===== src/rtl/histeq_pkg.sv =====
// Shared definitions for the histogram-equalizer master sequencer.
//
// Contents:
//   state_t          - sequencer state; the numeric value is also the encoding
//                      driven on the sequencer's phase output.
//   owner_t          - scratch-memory ownership select for the scratch port mux.
//   DEFAULT_*        - default parameter values for one 256x256 8-bit image.
//   owner_for_state  - which compute phase owns the scratch memory in a state.
//   is_busy_state    - true in the three compute phases.
package histeq_pkg;

    typedef enum logic [2:0] {
        ST_IDLE  = 3'd0,
        ST_HIST  = 3'd1,
        ST_CDF   = 3'd2,
        ST_DIV   = 3'd3,
        ST_DONE  = 3'd4,
        ST_ERROR = 3'd5
    } state_t;

    typedef enum logic [1:0] {
        OWNER_NONE = 2'd0,
        OWNER_HIST = 2'd1,
        OWNER_CDF  = 2'd2,
        OWNER_DIV  = 2'd3
    } owner_t;

    // 256x256 pixels, 16 pixels per 128-bit word.
    localparam int DEFAULT_NUM_INPUT_WORDS = 4096;
    localparam int DEFAULT_CNT_W           = 16;
    localparam int DEFAULT_TIMEOUT_CYCLES  = 65535;

    function automatic owner_t owner_for_state(input state_t s);
        owner_t o;
        case (s)
            ST_HIST: o = OWNER_HIST;
            ST_CDF:  o = OWNER_CDF;
            ST_DIV:  o = OWNER_DIV;
            default: o = OWNER_NONE;
        endcase
        return o;
    endfunction

    function automatic logic is_busy_state(input state_t s);
        return (s == ST_HIST) || (s == ST_CDF) || (s == ST_DIV);
    endfunction

endpackage


===== src/rtl/histeq_sat_counter.sv =====
// Saturating up-counter with synchronous clear and a terminal flag.
//
// Ports:
//   clock    - system clock, rising edge
//   reset    - asynchronous active-low reset; count returns to 0
//   clear    - synchronous clear to 0, has priority over enable
//   enable   - count up by one this cycle (held once LIMIT is reached)
//   terminal - high while the count equals LIMIT
module histeq_sat_counter #(
    parameter int WIDTH = 16,
    parameter int LIMIT = 4096
) (
    input  logic clock,
    input  logic reset,
    input  logic clear,
    input  logic enable,
    output logic terminal
);

    localparam logic [WIDTH-1:0] LIMIT_W = WIDTH'(LIMIT);

    logic [WIDTH-1:0] count_reg;
    logic [WIDTH-1:0] count_next;

    always_comb begin
        count_next = count_reg;
        if (clear) begin
            count_next = '0;
        end else if (enable && (count_reg != LIMIT_W)) begin
            count_next = count_reg + WIDTH'(1);
        end
    end

    always_ff @(posedge clock or negedge reset) begin
        if (!reset) begin
            count_reg <= '0;
        end else begin
            count_reg <= count_next;
        end
    end

    assign terminal = (count_reg == LIMIT_W);

endmodule


===== src/rtl/histeq_master_sequencer.sv =====
// Master controller of the histogram-equalizer core.
//
// Runs histogram -> CDF -> divider for one image per start request, pulses
// each phase's start for one cycle on entry, counts input-memory words read
// during the histogram phase, selects the scratch-memory owner and guards
// every compute phase with a watchdog.
//
// Ports:
//   clock, reset                 - rising-edge clock, async active-low reset
//   start                        - request to process one image (ignored while busy)
//   input_mem_rd_strobe          - one pulse per input word consumed
//   histogram/cdf/divider_computation_done - phase completion, sampled only
//                                  in the matching state
//   start_histogram/cdf/divider  - one-cycle start pulses
//   input_mem_read_finished      - all NUM_INPUT_WORDS read in this histogram phase
//   scratch_owner                - 0 none, 1 histogram, 2 cdf, 3 divider
//   phase                        - current state encoding
//   busy / done / error          - status levels
//
// TIMEOUT_CYCLES must be below 2**CNT_W and NUM_INPUT_WORDS must fit in CNT_W.
module histeq_master_sequencer
    import histeq_pkg::*;
#(
    parameter int NUM_INPUT_WORDS = DEFAULT_NUM_INPUT_WORDS,
    parameter int CNT_W           = DEFAULT_CNT_W,
    parameter int TIMEOUT_CYCLES  = DEFAULT_TIMEOUT_CYCLES
) (
    input  logic       clock,
    input  logic       reset,
    input  logic       start,
    input  logic       input_mem_rd_strobe,
    input  logic       histogram_computation_done,
    input  logic       cdf_computation_done,
    input  logic       divider_computation_done,
    output logic       start_histogram,
    output logic       start_cdf,
    output logic       start_divider,
    output logic       input_mem_read_finished,
    output logic [1:0] scratch_owner,
    output logic [2:0] phase,
    output logic       busy,
    output logic       done,
    output logic       error
);

    localparam int CNT_READ = 0;
    localparam int CNT_WDOG = 1;

    state_t     state_reg;
    state_t     state_next;

    logic [1:0] cnt_clear;
    logic [1:0] cnt_enable;
    logic [1:0] cnt_terminal;

    logic       reads_complete;
    logic       watchdog_expired;

    logic       start_histogram_reg, start_histogram_next;
    logic       start_cdf_reg,       start_cdf_next;
    logic       start_divider_reg,   start_divider_next;
    logic       read_finished_reg,   read_finished_next;
    owner_t     owner_reg,           owner_next;
    logic [2:0] phase_reg,           phase_next;
    logic       busy_reg,            busy_next;
    logic       done_reg,            done_next;
    logic       error_reg,           error_next;

    assign reads_complete   = cnt_terminal[CNT_READ];
    assign watchdog_expired = cnt_terminal[CNT_WDOG];

    // ------------------------------------------------------------------
    // Next-state logic. A phase's own done input always beats the
    // watchdog, so completion in the last allowed cycle is not an error.
    // ------------------------------------------------------------------
    always_comb begin
        state_next = state_reg;
        case (state_reg)
            ST_IDLE, ST_DONE, ST_ERROR: begin
                if (start) begin
                    state_next = ST_HIST;
                end
            end
            ST_HIST: begin
                if (histogram_computation_done) begin
                    state_next = ST_CDF;
                end else if (watchdog_expired) begin
                    state_next = ST_ERROR;
                end
            end
            ST_CDF: begin
                if (cdf_computation_done) begin
                    state_next = ST_DIV;
                end else if (watchdog_expired) begin
                    state_next = ST_ERROR;
                end
            end
            ST_DIV: begin
                if (divider_computation_done) begin
                    state_next = ST_DONE;
                end else if (watchdog_expired) begin
                    state_next = ST_ERROR;
                end
            end
            default: begin
                state_next = ST_IDLE;
            end
        endcase
    end

    always_ff @(posedge clock or negedge reset) begin
        if (!reset) begin
            state_reg <= ST_IDLE;
        end else begin
            state_reg <= state_next;
        end
    end

    // ------------------------------------------------------------------
    // Counter controls. The read counter is only meaningful inside one
    // histogram phase, so it is zeroed on entry rather than on exit; the
    // watchdog restarts on every state change so each phase gets the full
    // TIMEOUT_CYCLES budget.
    // ------------------------------------------------------------------
    always_comb begin
        cnt_clear             = '0;
        cnt_enable            = '0;
        cnt_clear[CNT_READ]   = (state_next == ST_HIST) && (state_reg != ST_HIST);
        cnt_enable[CNT_READ]  = (state_reg == ST_HIST) && input_mem_rd_strobe;
        cnt_clear[CNT_WDOG]   = (state_next != state_reg);
        cnt_enable[CNT_WDOG]  = is_busy_state(state_reg);
    end

    // Read counter saturates at the word count; the watchdog terminal
    // flag marks the last cycle a phase may spend without completing.
    generate
        for (genvar gi = 0; gi < 2; gi++) begin : g_counter
            localparam int LIMIT = (gi == CNT_READ) ? NUM_INPUT_WORDS : (TIMEOUT_CYCLES - 1);
            histeq_sat_counter #(
                .WIDTH (CNT_W),
                .LIMIT (LIMIT)
            ) u_counter (
                .clock    (clock),
                .reset    (reset),
                .clear    (cnt_clear[gi]),
                .enable   (cnt_enable[gi]),
                .terminal (cnt_terminal[gi])
            );
        end
    endgenerate

    // ------------------------------------------------------------------
    // Output decode from the upcoming state so every output is a flop
    // that changes on the same edge as the state itself.
    // ------------------------------------------------------------------
    always_comb begin
        start_histogram_next = (state_next == ST_HIST) && (state_reg != ST_HIST);
        start_cdf_next       = (state_next == ST_CDF)  && (state_reg != ST_CDF);
        start_divider_next   = (state_next == ST_DIV)  && (state_reg != ST_DIV);
        // Staying in HIST with the count already full: the flag follows the
        // count by one cycle and drops as soon as HIST is left.
        read_finished_next   = (state_reg == ST_HIST) && (state_next == ST_HIST) && reads_complete;
        owner_next           = owner_for_state(state_next);
        phase_next           = state_next;
        busy_next            = is_busy_state(state_next);
        done_next            = (state_next == ST_DONE);
        error_next           = (state_next == ST_ERROR);
    end

    always_ff @(posedge clock or negedge reset) begin
        if (!reset) begin
            start_histogram_reg <= 1'b0;
            start_cdf_reg       <= 1'b0;
            start_divider_reg   <= 1'b0;
            read_finished_reg   <= 1'b0;
            owner_reg           <= OWNER_NONE;
            phase_reg           <= 3'd0;
            busy_reg            <= 1'b0;
            done_reg            <= 1'b0;
            error_reg           <= 1'b0;
        end else begin
            start_histogram_reg <= start_histogram_next;
            start_cdf_reg       <= start_cdf_next;
            start_divider_reg   <= start_divider_next;
            read_finished_reg   <= read_finished_next;
            owner_reg           <= owner_next;
            phase_reg           <= phase_next;
            busy_reg            <= busy_next;
            done_reg            <= done_next;
            error_reg           <= error_next;
        end
    end

    assign start_histogram         = start_histogram_reg;
    assign start_cdf               = start_cdf_reg;
    assign start_divider           = start_divider_reg;
    assign input_mem_read_finished = read_finished_reg;
    assign scratch_owner           = owner_reg;
    assign phase                   = phase_reg;
    assign busy                    = busy_reg;
    assign done                    = done_reg;
    assign error                   = error_reg;

endmodule


===== config.mk =====
export PLATFORM = ihp-sg13g2
export DESIGN_NAME = histeq_master_sequencer
export DESIGN_NICKNAME = d
export VERILOG_FILES = /design/src/rtl/histeq_pkg.sv /design/src/rtl/histeq_sat_counter.sv /design/src/rtl/histeq_master_sequencer.sv
export SDC_FILE = /design/constraint.sdc
export NUM_CORES = 1
export LEC_CHECK = 0
export BUFFER_PORTS_ARGS = -buffer_cell sg13g2_buf_2
export CAP_MARGIN = 20
export CORE_ASPECT_RATIO = 1.25
export CORE_UTILIZATION = 60
export CTS_BUF_LIST = sg13g2_buf_4
export CTS_CLUSTER_SIZE = 7
export DETAILED_ROUTE_END_ITERATION = 10
export PLACE_DENSITY = 0.8
export SLEW_MARGIN = 20
export SYNTH_ARGS = -nofsm -noshare
export SYNTH_HDL_FRONTEND = slang
export SYNTH_SLANG_ARGS = --single-unit

===== constraint.sdc =====
create_clock -name clock -period 1.3 [get_ports clock]
set_input_delay 0.13 -clock clock [delete_from_list [all_inputs] [get_ports clock]]
set_output_delay 0.13 -clock clock [all_outputs]
set_load 0.05 [all_outputs]

==> results by group, run 1 <==
Clock tree
  – Worst-skew pair later-pin latency: 0.23 ns
  – Clock slew at reported path FFs: 0.05 ns
  – Post-CTS Hold Fix Bufs: 0
  – # clock sinks: 43
  – CTS max path bufs: 2
  – TritonCTS buffer count: 9
  – Root Driver: buf_4
  – Htree depth: 3
  – CTS tree: built

Cells and area
  – Post-layout util: 70.5%
  – Post-route cell area: 4790 µm²
  – Area Growth Syn to Fin: 12.8%
  – Share of cells above drive strength 1: 24.6%
  – FILL cells: 329
  – Max reg flops: 32
  – Net count of the finished layout: 303
  – # diodes: 0

GRT
  – Largest net degree at the start of global routing: 9
  – GR Overflow Total: 0
  – Antenna violations before repair: 0
  – Vias in the first global route: 1775
  – First-pass GRT wire length: 10400 µm
  – All-Layer GR Usage: 6.74%

Floorplan
  – Io pins: 19
  – Initial Utilization: 62.5%
  – Core Region: 6790 µm²
  – Die width: 110 µm
  – Full die area: 14200 µm²
  – Cell row count: 24
  – Tap cells: 0
  – Die height: 129 µm

Synth
  – Most frequent cell after synthesis: dfrbpq_1
  – Top cells by area, synth: dfrbpq_1 (50%), xor2_1 (7.9%), nor2_1 (5.0%), a21oi_2 (3.8%), nand4_1 (2.8%)
  – Area fraction of the dominant cell type after synthesis: 49.6%
  – Yosys reg bits: 43
  – Area leader, netlist: dfrbpq_1
  – Seq/Total Area, Yosys: 49.6%
  – Synth warn: 1
  – Syn_area_per_cell: 18.0 µm²
  – Post-synth top flop: dfrbpq_1
  – Synth cell types: 34
  – Net Count, Synth: 243
  – Synth top cells by count: dfrbpq_1 (43), nor2_1 (29), xor2_1 (23), nand2_1 (15), nand3_1 (13)
  – Netlist Area Pre-Place: 4240 µm²
  – Cell count after synthesis: 236

Timing
  – Worst-margin pin slew: 0.243 ns
  – Final Cycle Share: 96.0%
  – Fin Hold WS: 0.114 ns
  – Max-fanout violation count: 0
  – Worst rel slew slack: 90.3%
  – Fin worst setup slack: 0.0523 ns
  – Pins over their slew limit: 0
  – Fin. Hold Viols: 0
  – FMAX: 801 MHz
  – Clk_skew: 0.00811 ns
  – Final setup viols: 0
  – Final min period: 1.25 ns

Routing
  – Wirelength per Cell: 22.0 µm
  – Final WL: 6620 µm
  – ANT nets after route: 0
  – Initial DRC Count: 111
  – Via count: 1841
  – DRC viols: 0
  – Vias per cell: 6.12
  – Pre-Repair DR Iteration Count: 6

Placed design
  – Area post-placement: 4490 µm²
  – Detailed placer's ending HPWL: 4920 µm
  – Routability cong.: 0.442
  – Place WS: -0.0161 ns
  – Port Buffers: 18

Critical path
  – Crit path cell chain: buf_2 > o21ai_1 > nand3_1 > a21oi_2 > buf_1 > a21oi_1
  – Worst setup SP type: flop
  – CP peak stage delay: 0.22 ns
  – Crit-path slowest cell: dfrbpq_1
  – Crit. Startpoint: phase[2]
  – Worst Path Required: 1.40 ns
  – Critical path arrival: 1.35 ns
  – Worst Reg-to-Reg Cells: 6
  – Worst R2R Start: phase[2]
  – Worst setup EP type: flop
  – WS Path Type: flop to flop
  – CP max FO: 7

Run status
  – Outcome: finished, final reports clean

Pwr
  – PwrDens: 870 nW/µm²
  – Leakage: 150 nW
  – Worst VDD drop: 0.00998 V

Min path
  – Tightest Hold Check Type: input port to flop
  – Worst Hold Depth: 3
  – Hold_sp: histogram_computation_done

Run
  – Max-cap check violation count: 0
-- placed cells by master (no fill, tap or decap), types with 4 or more instances in the layout --
master	count
nor2b_1	5
nor2_1	29
dfrbpq_1	31
inv_1	13
and4_1	7
xor2_1	23
nor3_1	4
o21ai_1	7
nand2_1	15
buf_1	28
a21oi_2	11
xnor2_1	8
buf_4	12
and2_1	8
nand4_1	11
nand3_1	13
a21oi_1	8
buf_2	27
dfrbpq_2	12
nand3b_1	4
-- stage by stage --
step | cells | TNS (ns) | total power [mW]
after CTS | 291 | 0 | 4.01
after global routing | 301 | -0.234 | 4.38
final | 301 | 0 | 4.17
after floorplan | 236 | 0 | 3.20
after global placement | 274 | 0 | 3.43
after detailed placement | 274 | -0.0161 | 3.45
-- critical path: cells and delay by family, from the launching register on --
family / cells / cell delay, ns
compound gates: 3 / 0.45
buf+inv: 2 / 0.27
flops: 1 / 0.22
simple gates: 1 / 0.18
-- power breakdown --
group / internal (mW) / switching [mW] / total, mW
Clock: 0.270 / 0.295 / 0.565
Combinational: 0.579 / 0.918 / 1.50
Sequential: 2.03 / 0.0716 / 2.11
Total: 2.88 / 1.28 / 4.17
-- worst paths after layout --
path                                                        to  slack (ns)
setup / recovery           g_counter[0].u_counter.count_reg[2]        0.05
hold reg to reg            g_counter[1].u_counter.count_reg[3]        0.34
setup reg to reg           g_counter[0].u_counter.count_reg[2]        0.05
min in group asynchronous  g_counter[0].u_counter.count_reg[8]        0.13
max in group asynchronous  g_counter[1].u_counter.count_reg[2]        0.75
hold / removal                                       start_cdf        0.11
-- cell type report --
| cell class | instances | area, µm² | share of cell area, % |
|---|---|---|---|
| sequential | 43 | 2130 | 44.4 |
| clock inverter | 7 | 38.1 | 0.796 |
| inverter | 6 | 32.7 | 0.682 |
| multi-input combinational | 176 | 1920 | 40.1 |
| timing repair buffer | 60 | 539 | 11.3 |
| clock buffer | 9 | 131 | 2.73 |
-- per-layer routing --
metal / up-vias / wire length, µm / track usage, %
Metal1: 986 / - / -
Metal5: - / 0 / 0
Metal2: 823 / 4010 / 20.0
Metal4: 0 / 166 / 0
Metal3: 32 / 2450 / 8.74
-- cell families (layout without fill, tap and decap cells) --
kind of cell,after synthesis,count (layout),share of synthesized area (%)
AOI/OAI and AO/OA,31,31,8.51
xor gates and xnor gates,31,31,10.6
buffers and inverters,17,82,5.17
DFF,43,43,49.6
and+or+nand+nor,114,114,26.1
-- what timing repair did --
| item | in CTS | in global routing |
|---|---|---|
| endpoints found under the setup margin | 1 | 28 |
| pin swaps | 1 | 6 |
| resized for setup | 0 | 15 |
| hold endpoints to repair | 0 | 0 |
| setup buffers | 1 | 10 |
Power figures use the tool's default switching activity.
==> run 2: changes to the inputs <==
- MAX_ROUTING_LAYER: default -> Metal4
==> results by group, run 2 (same netlist as run 1, synthesis figures left out) <==
Clock tree
  – Worst-skew pair later-pin latency: 0.23 ns
  – Post-CTS Hold Fix Bufs: 0
  – CTS max path bufs: 2
  – Clock slew at reported path FFs: 0.05 ns
  – Htree depth: 3
  – CTS tree: built
  – TritonCTS buffer count: 9
  – Root Driver: buf_4
  – # clock sinks: 43

Timing
  – Worst-margin pin slew: 0.252 ns
  – Final Cycle Share: 95.1%
  – Worst rel slew slack: 90.0%
  – FMAX: 809 MHz
  – Max-fanout violation count: 0
  – Fin. Hold Viols: 0
  – Fin worst setup slack: 0.0637 ns
  – Pins over their slew limit: 0
  – Final min period: 1.24 ns
  – Clk_skew: 0.00717 ns
  – Final setup viols: 0

Routing
  – Wirelength per Cell: 22.2 µm
  – Via count: 1825
  – Final WL: 6640 µm
  – DRC viols: 0
  – Initial DRC Count: 131
  – Vias per cell: 6.10
  – ANT nets after route: 0
  – Pre-Repair DR Iteration Count: 4

Placed design
  – Placed insts: 274
  – Place WS: -0.0161 ns
  – Routability cong.: 0.547
  – Detailed placer's ending HPWL: 4920 µm
  – Port Buffers: 18

Pwr
  – Leakage: 151 nW
  – Switching power: 1.29 mW
  – Clock share of power: 13.5%
  – P_int: 2.92 mW
  – Worst VDD drop: 0.00850 V
  – Sw frac: 30.6%
  – Gate power share: 36.3%
  – PwrDens: 878 nW/µm²
  – Flop pwr share: 50.2%

Critical path
  – CP peak stage delay: 0.22 ns
  – CP dominant cell by count: buf_8
  – Crit. Startpoint: scratch_owner[1]
  – CP max FO: 8
  – Worst Path Required: 1.40 ns
  – Critical path arrival: 1.33 ns
  – WP buf/inv: 3
  – Crit path cell chain: buf_1 > nand3b_1 > and4_1 > a221oi_1 > a21oi_2 > buf_8 > buf_8 > a21oi_1
  – Worst R2R Start: scratch_owner[1]
  – WS Path Type: flop to flop
  – Top delay family on crit path: compound AO/OA/AOI/OAI gates
  – Worst setup EP type: flop
  – Worst setup SP type: flop
  – Crit-path slowest cell: dfrbpq_2

Cells and area
  – Multi-input gate area: 1920 µm²
  – Most common cell after layout, fill and taps aside: dfrbpq_1
  – # diodes: 0
  – FILL cells: 328
  – Most frequent cells in the layout: dfrbpq_1 (31), nor2_1 (29), buf_2 (26), buf_1 (26), xor2_1 (23)
  – Max reg flops: 32
  – Register Area: 2130 µm²
  – Share of cells above drive strength 1: 24.7%
  – Area Growth Syn to Fin: 12.8%
  – Final non-filler cell total: 299
  – Net count of the finished layout: 301

GRT
  – Vias in the first global route: 1781
  – Largest net degree at the start of global routing: 9
  – GR Overflow Total: 0
  – All-Layer GR Usage: 9.52%
  – Antenna violations before repair: 0
  – First-pass GRT wire length: 10500 µm

Floorplan
  – Tap cells: 0
  – Io pins: 19
  – Core Region: 6790 µm²
  – Initial Utilization: 62.5%
  – Cell row count: 24
  – Full die area: 14200 µm²
  – Die height: 129 µm
  – Die width: 110 µm

Run status
  – Outcome: finished, final reports clean

Run
  – Max-cap check violation count: 0

Min path
  – Hold_sp: cdf_computation_done
  – Tightest Hold Check Type: input port to flop
## run 2: final cells by class
type,count,area share (%)
Sequential cell,43,44.4
Inverter,6,0.682
Timing Repair Buffer,58,11.3
Multi-Input combinational cell,176,40.1
Clock inverter,7,0.796
Clock buffer,9,2.73
## run 2: path summary, 6_finish.rpt
kind,end,slack (ns),depth (start not counted)
max,g_counter[0].u_counter.count_reg[5],0.06,8
min,start_divider,0.11,3
max reg2reg,g_counter[0].u_counter.count_reg[5],0.06,8
min reg2reg,g_counter[1].u_counter.count_reg[3],0.33,2
max in group asynchronous,g_counter[1].u_counter.count_reg[2],0.74,3
min in group asynchronous,g_counter[0].u_counter.count_reg[8],0.13,1
## run 2: worst reg2reg max path: stages, from the launching register on
cell and delay (ns):
dfrbpq_2 0.22, buf_1 0.10, nand3b_1 0.13, and4_1 0.12, a221oi_1 0.19, a21oi_2 0.07, buf_8 0.10, buf_8 0.08
a21oi_1 0.08
## run 2: layer usage
metal | routed length [µm] | track usage [%]
Metal3 | 2430 | 9.25
Metal5 | 0 | -
Metal2 | 4000 | 19.4
Metal4 | 210 | 0
## run 2: what timing repair did
| action | CTS | global route |
|---|---|---|
| endpoints found under the setup margin | 1 | 27 |
| setup buffers | 1 | 8 |
| gates resized for setup | 0 | 14 |
| pin swaps | 1 | 5 |
## run 2: power groups by stage
stage          combinational [mW]  sequential, mW  clock, mW
2_1_floorplan               0.884            2.31          0
3_3_place_gp                 1.30            2.13          0
3_5_place_dp                 1.32            2.13          0
4_1_cts                      1.33            2.11      0.579
5_1_grt                      1.66            2.12      0.642
6_report                     1.53            2.11      0.566
## run 2: stage by stage
| stage | setup TNS, ns | area (µm²) | hold slack [ns] | power (mW) | util (%) |
|---|---|---|---|---|---|
| final | 0 | 4790 | 0.113 | 4.20 | 70.5 |
| after CTS | 0 | 4660 | 0.0963 | 4.01 | 68.6 |
| after global placement | 0 | 4490 | 0.315 | 3.43 | 66.0 |
| after detailed placement | -0.0161 | 4490 | 0.318 | 3.45 | 66.0 |
| after global routing | -0.134 | 4790 | 0.0867 | 4.43 | 70.5 |
| after floorplan | 0 | 4250 | 0.227 | 3.20 | - |
==> run 3: changes to the inputs <==
- CORE_UTILIZATION: 60 -> 59
- CTS_BUF_LIST: sg13g2_buf_4 -> default
- PLACE_DENSITY: 0.8 -> 0.79
==> results by group, run 3 (same netlist as run 1, synthesis figures left out) <==
Run status
  – Outcome: finished, final reports clean

Cells and area
  – Most common cell after layout, fill and taps aside: dfrbpq_1
  – Multi-input gate area: 1920 µm²
  – Share of cells above drive strength 1: 23.1%
  – Final non-filler cell total: 295
  – FILL cells: 310
  – Register Area: 2110 µm²
  – Area Growth Syn to Fin: 12.3%
  – Post-route cell area: 4760 µm²
  – # diodes: 0
  – Net count of the finished layout: 297
  – Most frequent cells in the layout: dfrbpq_1 (39), nor2_1 (28), buf_2 (26)
  – Max reg flops: 32

Floorplan
  – Die height: 130 µm
  – Cell row count: 24
  – Core Region: 6840 µm²
  – Io pins: 19
  – Full die area: 14400 µm²
  – Die width: 111 µm
  – Initial Utilization: 62.1%
  – Tap cells: 0

GRT
  – First-pass GRT wire length: 11200 µm
  – Largest net degree at the start of global routing: 9
  – GR Overflow Total: 0
  – Vias in the first global route: 1855
  – All-Layer GR Usage: 9.53%
  – Antenna violations before repair: 0

Timing
  – Clk_skew: 0.00739 ns
  – Fin Hold WS: 0.107 ns
  – Final setup viols: 0
  – Max-fanout violation count: 0
  – Final Cycle Share: 94.7%
  – Worst-margin pin slew: 0.232 ns
  – Fin worst setup slack: 0.0691 ns
  – Fin. Hold Viols: 0
  – Final min period: 1.23 ns
  – Setup tns final: 0 ns
  – FMAX: 812 MHz
  – Worst rel slew slack: 90.7%
  – Pins over their slew limit: 0
  – RSZ-0062 raised after global routing: yes

Routing
  – Wirelength per Cell: 22.8 µm
  – Pre-Repair DR Iteration Count: 4
  – Final WL: 6730 µm
  – DRC viols: 0
  – ANT nets after route: 0
  – Metal4 WL post-DR: 210 µm
  – Metal3 WL post-DR: 2550 µm
  – Vias per cell: 6.23
  – WL Metal2: 3970 µm
  – Initial DRC Count: 133
  – Via count: 1839

Critical path
  – WS Path Type: flop to flop
  – Worst setup SP type: flop
  – Crit path cell chain: buf_1 > nand3b_1 > and4_1 > a221oi_1 > a21oi_2 > buf_2 > a21oi_2
  – Critical path arrival: 1.34 ns
  – WP buf/inv: 2
  – CP peak stage delay: 0.23 ns
  – CP dominant cell by count: a21oi_2
  – Top delay family on crit path: compound AO/OA/AOI/OAI gates
  – Crit-path slowest cell: dfrbpq_2
  – CP max FO: 8
  – Worst Path Required: 1.41 ns
  – Worst setup EP type: flop

Run
  – Max-cap check violation count: 0

Clock tree
  – Worst-skew pair later-pin latency: 0.23 ns
  – Root Driver: buf_4
  – # clock sinks: 43
  – TritonCTS buffer count: 9
  – Clock slew at reported path FFs: 0.05 ns
  – CTS max path bufs: 2
  – Post-CTS Hold Fix Bufs: 0
  – CTS tree: built
  – Htree depth: 3

Placed design
  – Area post-placement: 4520 µm²
  – Placed insts: 274
  – Detailed placer's ending HPWL: 5210 µm
  – Place WS: 0.0300 ns
  – Port Buffers: 18
  – Routability cong.: 0.554

Min path
  – Tightest Hold Check Type: input port to flop

Pwr
  – Worst VDD drop: 0.0108 V
  – Leakage: 159 nW
  – PwrDens: 869 nW/µm²
run 3: stage by stage:
step                      utilization, %  total power [mW]
after floorplan                        -              3.20
after global placement              66.1              3.48
after detailed placement            66.1              3.50
after CTS                           68.7              4.08
after global routing                69.7              4.36
final                               69.7              4.14
run 3: layer usage:
layer / part of all wire (%) / GRT usage (%)
Metal5: 0 / -
Metal3: 38 / 9.16
Metal4: 3.1 / 0.130
Metal2: 59 / 19.4
run 3: worst paths after layout:
path | start | slack (ns) | endpoint | cells past startpoint
min in group asynchronous | reset | 0.12 | g_counter[1].u_counter.count_reg[8] | 1
max | phase[0] | 0.07 | g_counter[0].u_counter.count_reg[7] | 7
min reg2reg | g_counter[1].u_counter.count_reg[15] | 0.35 | g_counter[1].u_counter.count_reg[15] | 2
max in group asynchronous | reset | 0.74 | input_mem_read_finished | 3
max reg2reg | phase[0] | 0.07 | g_counter[0].u_counter.count_reg[7] | 7
min | histogram_computation_done | 0.11 | start_cdf | 3
run 3: cell type report:
type | instances | share of cell area [%]
sequential | 43 | 44.4
multi-input combinational | 176 | 40.3
clock buffer | 11 | 3.05
inverter | 6 | 0.685
timing repair buffer | 54 | 11.0
clock inverter | 5 | 0.571
run 3: timing repair:
item,in CTS,in global routing
resized for setup,0,8
setup endpoints to repair,0,31
setup buffers,0,5
run 3: where the power goes:
| group | switching (mW) | internal [mW] |
|---|---|---|
| registers | 0.0772 | 2.03 |
| logic | 0.895 | 0.552 |
| clock network | 0.301 | 0.283 |
| total | 1.27 | 2.87 |
run 3: tightest hold or removal path, stage by stage:
cell and delay (ns):
buf_2 0.07, nand2b_1 0.05, nor2_1 0.05
